[src/rtl/key_repeat_fsm.sv]
// key_repeat_fsm: turns a debounced button level into press and auto-repeat action pulses
module key_repeat_fsm #(
  parameter int INITIAL_DELAY = 15000000,
  parameter int REPEAT_PERIOD = 5000000,
  parameter int CNT_W         = 24
) (
  input  logic clk,
  input  logic reset,
  input  logic debounced,
  input  logic repeat_en,
  output logic pulse,
  output logic held,
  output logic repeat_active
);
  typedef enum logic [1:0] {WAIT_REL, IDLE, DELAY, REPEAT} state_t;
  localparam logic [CNT_W-1:0] ID_LAST = CNT_W'(INITIAL_DELAY - 1);
  localparam logic [CNT_W-1:0] RP_LAST = CNT_W'(REPEAT_PERIOD - 1);
  state_t r_state, w_state_nx;
  logic [CNT_W-1:0] r_cnt, w_cnt_nx, w_cnt_inc;
  logic r_pulse, r_held, r_rep, w_pulse_nx;
  assign w_cnt_inc     = r_cnt + CNT_W'(1);
  assign pulse         = r_pulse;
  assign held          = r_held;
  assign repeat_active = r_rep;
  // next state, counter and strobe; release always beats a counter expiry
  always_comb begin
    w_state_nx = r_state;
    w_cnt_nx   = r_cnt;
    w_pulse_nx = 1'b0;
    case (r_state)
      WAIT_REL: w_state_nx = debounced ? WAIT_REL : IDLE;
      IDLE: if (debounced) begin
        w_state_nx = DELAY;
        w_cnt_nx   = '0;
        w_pulse_nx = 1'b1;
      end
      DELAY: if (!debounced) w_state_nx = IDLE;
      else if (r_cnt == ID_LAST) begin
        w_state_nx = repeat_en ? REPEAT : WAIT_REL;
        w_cnt_nx   = '0;
        w_pulse_nx = repeat_en;
      end else w_cnt_nx = w_cnt_inc;
      REPEAT: if (!debounced) w_state_nx = IDLE;
      else if (!repeat_en) w_state_nx = WAIT_REL;
      else if (r_cnt == RP_LAST) begin
        w_cnt_nx   = '0;
        w_pulse_nx = 1'b1;
      end else w_cnt_nx = w_cnt_inc;
    endcase
  end
  // state register with status flags registered alongside the state
  always_ff @(posedge clk) begin
    if (reset) begin
      r_state <= WAIT_REL;
      r_cnt   <= '0;
      r_pulse <= 1'b0;
      r_held  <= 1'b0;
      r_rep   <= 1'b0;
    end else begin
      r_state <= w_state_nx;
      r_cnt   <= w_cnt_nx;
      r_pulse <= w_pulse_nx;
      r_held  <= (w_state_nx == DELAY) || (w_state_nx == REPEAT);
      r_rep   <= w_state_nx == REPEAT;
    end
  end
endmodule

[config.mk]
export PLATFORM = ihp-sg13g2
export DESIGN_NAME = key_repeat_fsm
export DESIGN_NICKNAME = d
export VERILOG_FILES = /design/src/rtl/key_repeat_fsm.sv
export SDC_FILE = /design/constraint.sdc
export NUM_CORES = 1
export LEC_CHECK = 0
export BUFFER_PORTS_ARGS = -buffer_cell sg13g2_buf_4
export CORE_MARGIN = 25
export CORE_UTILIZATION = 60
export DETAILED_ROUTE_END_ITERATION = 10
export PLACE_DENSITY = 0.8
export SKIP_CTS_REPAIR_TIMING = 1
export SYNTH_ARGS = -nofsm -noshare
export SYNTH_HDL_FRONTEND = slang
export SYNTH_SLANG_ARGS = --single-unit
[constraint.sdc]
create_clock -name clk -period 1.4 [get_ports clk]
set_input_delay 0.21 -clock clk [delete_from_list [all_inputs] [get_ports clk]]
set_output_delay 0.21 -clock clk [all_outputs]
set_load 0.02 [all_outputs]
## Word level (Yosys, flattened, before mapping)

Index checks and enable logic that the tools add are counted.
Widths: inputs -> output; s select.

- Add/subtract/negate cells: 1
- Equal/unequal tests: 11
- Muxes and demuxes: 22
- Reductions and logical operators: 4

Operators by type and width:

| operator | number |
|---|---|
| $mux 24 | 6 |
| $pmux 24 s3 | 1 |
| $add 24x1->24 const B | 1 |
| $eq 24x23->1 const B | 1 |
| $eq 24x24->1 const B | 1 |
| $mux 2 | 6 |
| $eq 2x2->1 const B | 4 |
| $ne 2x2->1 const B | 4 |
| $pmux 2 s4 | 1 |
| $mux 1 | 7 |
| $reduce_and 5->1 | 1 |
| $pmux 1 s3 | 1 |
| $reduce_bool 3->1 | 1 |
| $eq 2x1->1 const B | 1 |
| $logic_not 2->1 | 1 |
| $logic_or 1x1->1 | 1 |

- Flip-flop bits (word level): 29
- Input bits: 4
- Output and inout port bits: 3
- Word-level logic and storage cells: 43

## Longest topological paths before layout

Gate-level depths: netlist (run 1).

- Depth after elaboration: 6
- Gate-level depth with buffers: 7

## Worst setup path before layout (run 1)

No wires, ideal clock.

- Path type: reg2reg
- Start: register r_cnt[1]
- End: register r_cnt[18]
- Setup time: 128 ps
- Data arrival time: 1005 ps
- Data required time: 1272 ps
- Setup slack: 267 ps
- Cell stages (with the launch flop): 7
- Path buffers: 1
- Period minus slack after synthesis: 1133 ps
- Cell sequence: dfrbpq_1 -> and4_1 -> and3_2 -> buf_8 -> nand4_1 -> xnor2_1 -> nor3_2

- Longest elaborated chain between the ends: 5

RTL lines:

| what | line | RTL |
|---|---|---|
| start: declaration | 19 | `logic [CNT_W-1:0] r_cnt, w_cnt_nx, w_cnt_inc;` |
| start signal: assignment | 61 | `r_cnt <= w_cnt_nx;` |
| $add 24x1->24 or $eq 24x23->1 (tied branches) | 21, 45 |  |
| $mux 24 | 45 | `else if (r_cnt == RP_LAST) begin` |
| $mux 24 | 44 | `else if (!repeat_en) w_state_nx = WAIT_REL;` |
| $mux 24 | 43 | `REPEAT: if (!debounced) w_state_nx = IDLE;` |
| $pmux 24 s3 (*) | 30 | `case (r_state)` |

Mark *: on every way between the ends. The rest lies on a longest branch, timed or not. The select of a mux whose other input is x is not followed.
A chain may end at the register's enable or synchronous reset.

## Worst setup path in the final report (run 1)

- Start: register r_cnt[13]
- End: register r_cnt[23]

Same word-level chain as after synthesis.

==> results of run 1 <==
==> per-stage QoR <==
step / util, % / cells / power, mW / instance area, um2 / setup WS (ns)
3_3_place_gp: 68.39 / 217 / 1.159 / 3239 / 0.1482
2_1_floorplan: - / 210 / 1.138 / 3150 / 0.2670
5_1_grt: 71.03 / 227 / 1.492 / 3364 / -0.01500
6_report: 71.03 / 227 / 1.442 / 3364 / 0.1149
3_5_place_dp: 68.39 / 217 / 1.160 / 3239 / 0.05185
4_1_cts: 69.92 / 222 / 1.448 / 3311 / 0.03408
==> critical path: stages, from the launching register on <==
cell and delay [ns]:
dfrbpq_1 0.25, nand4_1 0.23, nor4_2 0.22, nand4_1 0.22, or3_1 0.17, a21oi_1 0.07
==> per-layer routing <==
metal | global-route usage (%) | up-vias | part of all wire [%]
Metal1 | - | 734 | -
Metal2 | 13.67 | 615 | 54
Metal3 | 7.393 | 59 | 39
Metal4 | 0.2311 | 0 | 7.2
Metal5 | 0 | - | 0
==> layout make-up <==
class                           instances  area (um2)  share of cell area [%]
Multi-Input combinational cell        141        1453                   43.20
Timing Repair Buffer                   19       230.4                   6.850
Tie cell                               28       203.2                   6.041
Clock buffer                            5       72.58                   2.157
Sequential cell                        28        1372                   40.78
Inverter                                6       32.66                  0.9709
==> power by group through the flow <==
stage / clock (mW) / combinational, mW / sequential (mW)
2_1_floorplan: 0 / 0.0374 / 1.10
3_3_place_gp: 0 / 0.0580 / 1.10
3_5_place_dp: 0 / 0.0590 / 1.10
4_1_cts: 0.304 / 0.0592 / 1.09
5_1_grt: 0.338 / 0.0704 / 1.08
6_report: 0.292 / 0.0635 / 1.09
==> kinds of logic after synthesis <==
kind of cell | count (synthesis) | share of synthesized area [%]
AO/OA/AOI/OAI | 32 | 10.56
buffers and inverters | 13 | 4.116
other | 1 | 0.2457
XOR/XNOR | 15 | 7.371
AND/OR/NAND/NOR | 94 | 31.27
flip-flops | 28 | 46.44
==> final timing paths <==
check | startpoint | endpoint | slack (ns) | depth (start not counted)
worst min register to register | r_cnt[5] | r_cnt[5] | 0.35 | 2
worst min-delay path | reset | r_cnt[17] | 0.17 | 2
worst max register to register | r_cnt[13] | r_cnt[23] | 0.11 | 5
worst max-delay path | r_cnt[13] | r_cnt[23] | 0.11 | 5
==> state kept, by name, summed over array words and instances (netlist names) <==
signal / cells
r_state: 2
repeat_active: 1
pulse: 1
r_cnt: 24
==> Yosys cell counts (all sizes together) <==
cell and count:
a21oi 14, nand3 10, nand2 10, nor4 3, nand4 15, tiehi 1, xnor2 3, nand3b 3
or4 1, and2 6, and3 2, nor3 6, and4 3, o21ai 13, a22oi 1, dfrbpq 28
buf 7, nor2 17, xor2 12, nor2b 6, a21o 4, or2 1, or3 5, nand2b 6
inv 6
==> impl_metrics.prom, run 1 <==
# TYPE chip_impl_metric gauge
chip_impl_metric{name="numCtsBuffers",unit=""} 5
chip_impl_metric{name="power_switching_share",unit="%"} 14.09
chip_impl_metric{name="gp_congestion",unit=""} 0.4726
chip_impl_metric{name="boundaryPins",unit=""} 7
chip_impl_info{name="critPathCaptureType",value="register"} 1
chip_impl_metric{name="total_inserted_antenna_cells",unit=""} 0
chip_impl_metric{name="timing_worst_slew_pin_value",unit="ns"} 0.2583
chip_impl_metric{name="number_of_nets_with_antenna_violations_after_routing",unit=""} 0
chip_impl_metric{name="worstSkewPairLatency",unit="ns"} 0.20
chip_impl_metric{name="final_net_count",unit=""} 233
chip_impl_metric{name="cts.sink_count",unit=""} 28
chip_impl_metric{name="synth_seq_area_share",unit="%"} 46.44
chip_impl_metric{name="nWellTaps",unit=""} 0
chip_impl_metric{name="initial_antenna_violation_count",unit=""} 0
chip_impl_metric{name="timing.critical_path.arrival",unit="ns"} 1.36
chip_impl_metric{name="clock_path_buffers",unit=""} 2
chip_impl_metric{name="die_span_x",unit="um"} 120.2
chip_impl_metric{name="synth_top_cell_area_share",unit="%"} 46.44
chip_impl_metric{name="die_area",unit="mm2"} 0.01444
chip_impl_metric{name="timing.max_slew.rel_slack",unit="%"} 89.70
chip_impl_metric{name="cts_htree_levels",unit=""} 2
chip_impl_metric{name="std_cell_rows",unit=""} 18
chip_impl_info{name="layout_common_cells",value="dfrbpq_1, tiehi, nor2_1, nand4_1"} 1
chip_impl_metric{name="drt_pass1_iterations",unit=""} 4
chip_impl_metric{name="dr.first_iter.drc_count",unit=""} 117
chip_impl_metric{name="crit_required",unit="ns"} 1.47
chip_impl_metric{name="wl_metal4",unit="um"} 367
chip_impl_info{name="timing.hold.worst.class",value="input pin to register"} 1
chip_impl_metric{name="fillers",unit=""} 232
chip_impl_metric{name="synth_cells",unit=""} 183
chip_impl_metric{name="vias",unit=""} 1408
chip_impl_metric{name="clock_pin_slew_reported_for_the_worst_setup_and_hold_paths_after_clock_tree_synthesis",unit="ns"} 0.05
chip_impl_metric{name="fp.coreArea",unit="mm2"} 0.004736
chip_impl_metric{name="wire_per_inst",unit="um"} 22.45
chip_impl_metric{name="grt_start_max_net_pins",unit=""} 9
chip_impl_metric{name="ys_warn_count",unit=""} 1
chip_impl_info{name="synth.largest_area_cell",value="dfrbpq_1"} 1
chip_impl_metric{name="report.final.hold_viol_count",unit=""} 0
chip_impl_metric{name="globalRouteTotalUtil",unit="%"} 5.128
chip_impl_metric{name="die-height",unit="um"} 120.2
chip_impl_metric{name="post_drt_via_cell_ratio",unit=""} 6.203
chip_impl_metric{name="powerDensity",unit="mW/mm2"} 428.6
chip_impl_metric{name="post_route_cells_drive_above_1_share",unit="%"} 9.251
chip_impl_metric{name="drv_fanout",unit=""} 0
chip_impl_info{name="cts_tree",value="done"} 1
chip_impl_info{name="worstSetupStartpointType",value="register"} 1
chip_impl_metric{name="setup-tns-final",unit="ns"} 0
chip_impl_metric{name="initial_core_util",unit="%"} 62.38
chip_impl_metric{name="metal2_length",unit="um"} 2735
chip_impl_info{name="timing.setup.critical_path_class",value="register to register"} 1
chip_impl_metric{name="timing.max_cap.violations",unit=""} 0
chip_impl_metric{name="path_max_fanout",unit=""} 6
chip_impl_metric{name="synth_cell_types",unit=""} 31
chip_impl_metric{name="areaGrowthSynthToFinish",unit="%"} 13.88
chip_impl_metric{name="cell_internal_pwr",unit="mW"} 1.239
chip_impl_metric{name="fin_crit_sh",unit="%"} 91.79
chip_impl_metric{name="finalWorstPathRequiredPeriod",unit="ns"} 1.285
chip_impl_metric{name="leakage",unit="nW"} 98.96
chip_impl_metric{name="power.sequential.fraction",unit="%"} 75.3
chip_impl_metric{name="first_pass_grt_wire_length",unit="um"} 8222
chip_impl_metric{name="fin_worst_skew",unit="ns"} 0.004427
chip_impl_metric{name="achievable-frequency",unit="GHz"} 0.7782
chip_impl_metric{name="post-route-drc-count",unit=""} 0
chip_impl_info{name="ctsRootBufferMaster",value="buf_4"} 1
chip_impl_metric{name="routed_wl",unit="um"} 5097
chip_impl_metric{name="metal3_length",unit="um"} 1994
chip_impl_metric{name="timing.final.setup_violations",unit=""} 0
chip_impl_metric{name="synth-seq-cells",unit=""} 28
chip_impl_metric{name="dp.final_hpwl",unit="um"} 3926
chip_impl_metric{name="total_switching_power",unit="mW"} 0.2031
chip_impl_info{name="synth.top_cells.by_area",value="dfrbpq_1, xor2_1, nand4_1"} 1
chip_impl_metric{name="worst_vdd_ir",unit="mV"} 2.040
chip_impl_metric{name="first_global_vias",unit=""} 1321
chip_impl_metric{name="pwr-share-comb",unit="%"} 4.4
chip_impl_metric{name="slew_violations",unit=""} 0
chip_impl_metric{name="overflow",unit=""} 0
chip_impl_metric{name="final.hold.worst_slack",unit="ns"} 0.1671
chip_impl_metric{name="p_clk_share",unit="%"} 20.3
chip_impl_info{name="status",value="completed"} 1
chip_impl_metric{name="synth.avg_cell_area",unit="um2"} 16.14
chip_impl_metric{name="port_buf_inserts",unit=""} 6
chip_impl_metric{name="post_synth_instance_area",unit="mm2"} 0.002954
(Power assumes the default switching activity.)
==> run 2: changes to the inputs <==
PLACE_DENSITY = 0.78   (was 0.8)
==> impl_metrics.prom, run 2 (synthesis gave the netlist of run 1 again) <==
# TYPE chip_impl_metric gauge
chip_impl_info{name="status",value="completed"} 1
chip_impl_metric{name="clock_path_buffers",unit=""} 2
chip_impl_metric{name="metal3_length",unit="um"} 1914
chip_impl_info{name="critPathCaptureType",value="register"} 1
chip_impl_metric{name="grt_util_metal4",unit="%"} 0
chip_impl_metric{name="die-height",unit="um"} 120.2
chip_impl_metric{name="boundaryPins",unit=""} 7
chip_impl_metric{name="use_metal3",unit="%"} 7.141
chip_impl_metric{name="fillers",unit=""} 238
chip_impl_metric{name="timing.max_slew.rel_slack",unit="%"} 89.95
chip_impl_metric{name="timing.final.setup_violations",unit=""} 0
chip_impl_metric{name="drt_pass1_iterations",unit=""} 4
chip_impl_metric{name="report.final.hold_viol_count",unit=""} 0
chip_impl_metric{name="metal2_length",unit="um"} 2567
chip_impl_metric{name="leakage",unit="nW"} 95.94
chip_impl_metric{name="total_inserted_antenna_cells",unit=""} 0
chip_impl_metric{name="areaGrowthSynthToFinish",unit="%"} 14.86
chip_impl_metric{name="powerDensity",unit="mW/mm2"} 424.2
chip_impl_metric{name="wl_metal4",unit="um"} 378
chip_impl_metric{name="overflow",unit=""} 0
chip_impl_metric{name="cts_htree_levels",unit=""} 2
chip_impl_metric{name="timing_worst_slew_pin_value",unit="ns"} 0.2521
chip_impl_metric{name="number_of_nets_with_antenna_violations_after_routing",unit=""} 0
chip_impl_metric{name="post_drt_via_cell_ratio",unit=""} 6.193
chip_impl_info{name="worstSetupStartpointType",value="register"} 1
chip_impl_metric{name="initial_antenna_violation_count",unit=""} 0
chip_impl_metric{name="initial_core_util",unit="%"} 62.38
chip_impl_metric{name="wire_per_inst",unit="um"} 21.11
chip_impl_metric{name="fin_crit_sh",unit="%"} 89.05
chip_impl_info{name="cts_tree",value="done"} 1
chip_impl_info{name="timing.setup.critical_path_class",value="register to register"} 1
chip_impl_metric{name="final-instance-count-excl-fill",unit=""} 233
chip_impl_metric{name="first_global_vias",unit=""} 1398
chip_impl_metric{name="worst_vdd_ir",unit="mV"} 4.939
chip_impl_metric{name="port_buf_inserts",unit=""} 6
chip_impl_info{name="biggest_register",value="r_cnt"} 1
chip_impl_metric{name="finalWorstPathRequiredPeriod",unit="ns"} 1.247
chip_impl_metric{name="multi_input_area",unit="mm2"} 0.001453
chip_impl_metric{name="dp.final_hpwl",unit="um"} 3867
chip_impl_metric{name="crit_required",unit="ns"} 1.47
chip_impl_metric{name="fin_worst_skew",unit="ns"} 0.005502
chip_impl_metric{name="numCtsBuffers",unit=""} 5
chip_impl_metric{name="nWellTaps",unit=""} 0
chip_impl_metric{name="slew_violations",unit=""} 0
chip_impl_metric{name="grt_start_max_net_pins",unit=""} 9
chip_impl_info{name="largest_registers",value="r_cnt (24), r_state (2)"} 1
chip_impl_metric{name="routed_wl",unit="um"} 4918
chip_impl_metric{name="seqCellArea",unit="mm2"} 0.001372
chip_impl_metric{name="path_max_fanout",unit=""} 6
chip_impl_metric{name="cts.sink_count",unit=""} 28
chip_impl_info{name="global_route.peak_usage_layer",value="Metal2"} 1
chip_impl_metric{name="clock_pin_slew_reported_for_the_worst_setup_and_hold_paths_after_clock_tree_synthesis",unit="ns"} 0.05
chip_impl_metric{name="timing.max_cap.violations",unit=""} 0
chip_impl_metric{name="first_pass_grt_wire_length",unit="um"} 8380
chip_impl_metric{name="timing.critical_path.arrival",unit="ns"} 1.32
chip_impl_metric{name="final_net_count",unit=""} 239
chip_impl_info{name="layout_common_cells",value="dfrbpq_1, tiehi, nor2_1, nand4_1, buf_1"} 1
chip_impl_metric{name="gp_congestion",unit=""} 0.4737
chip_impl_metric{name="setup-tns-final",unit="ns"} 0
chip_impl_info{name="ctsRootBufferMaster",value="buf_4"} 1
chip_impl_metric{name="grt.metal2_usage",unit="%"} 14.49
chip_impl_metric{name="fp.coreArea",unit="mm2"} 0.004736
chip_impl_metric{name="globalRouteTotalUtil",unit="%"} 5.185
chip_impl_info{name="timing.hold.worst.class",value="input pin to register"} 1
chip_impl_metric{name="fin_util",unit="%"} 71.65
chip_impl_info{name="grt_setup_unrepaired",value="no"} 1
chip_impl_metric{name="post-route-drc-count",unit=""} 0
chip_impl_metric{name="dr.first_iter.drc_count",unit=""} 233
chip_impl_metric{name="drv_fanout",unit=""} 0
chip_impl_metric{name="die_area",unit="mm2"} 0.01444
chip_impl_metric{name="vias",unit=""} 1443
chip_impl_metric{name="largest_register_ff_count",unit=""} 24
chip_impl_metric{name="achievable-frequency",unit="GHz"} 0.8022
chip_impl_metric{name="die_span_x",unit="um"} 120.2
chip_impl_metric{name="std_cell_rows",unit=""} 18
chip_impl_metric{name="dp_cells",unit=""} 219
chip_impl_metric{name="worstSkewPairLatency",unit="ns"} 0.19
chip_impl_metric{name="post_route_cells_drive_above_1_share",unit="%"} 9.013
run 2: metal layers:
metal	vias to the layer above	part of all wire, %
Metal5	-	1.2
Metal4	5	7.7
Metal1	743	-
Metal2	618	52
Metal3	77	39
run 2: where the power goes:
part	internal [mW]	switching (mW)	total (mW)
clock	0.132	0.159	0.291
combinational	0.0230	0.0400	0.0630
sequential	1.08	0.00308	1.09
run 2: cell type report:
cell class | instances | share of cell area (%)
Inverter | 6 | 0.9626
Timing Repair Buffer | 25 | 7.647
Clock buffer | 5 | 2.139
Multi-Input combinational cell | 141 | 42.83
Sequential cell | 28 | 40.43
Tie cell | 28 | 5.989
run 2: metrics by stage:
step / setup slack (ns) / power, mW / area, um2 / hold WS, ns
after floorplan: 0.2670 / 1.138 / 3150 / 0.2627
after global placement: 0.1517 / 1.157 / 3237 / 0.3216
after detailed placement: 0.06231 / 1.158 / 3237 / 0.3264
after CTS: 0.05308 / 1.448 / 3309 / 0.1655
after global routing: 0.007993 / 1.487 / 3393 / 0.1652
final: 0.1534 / 1.439 / 3393 / 0.1743
run 2: final timing paths:
path | from | end | slack, ns | depth (start not counted)
setup / recovery | r_cnt[13] | r_cnt[18] | 0.15 | 8
hold / removal | reset | r_cnt[17] | 0.17 | 2
setup reg to reg | r_cnt[13] | r_cnt[18] | 0.15 | 8
hold reg to reg | r_cnt[21] | r_cnt[21] | 0.34 | 2
run 2: critical path, cell delays in order (launching register included):
cell,delay (ns)
dfrbpq_1,0.25
nand4_1,0.12
buf_2,0.12
buf_1,0.07
nor3_1,0.14
nand4_1,0.15
buf_4,0.11
xnor2_1,0.10
nor3_2,0.06
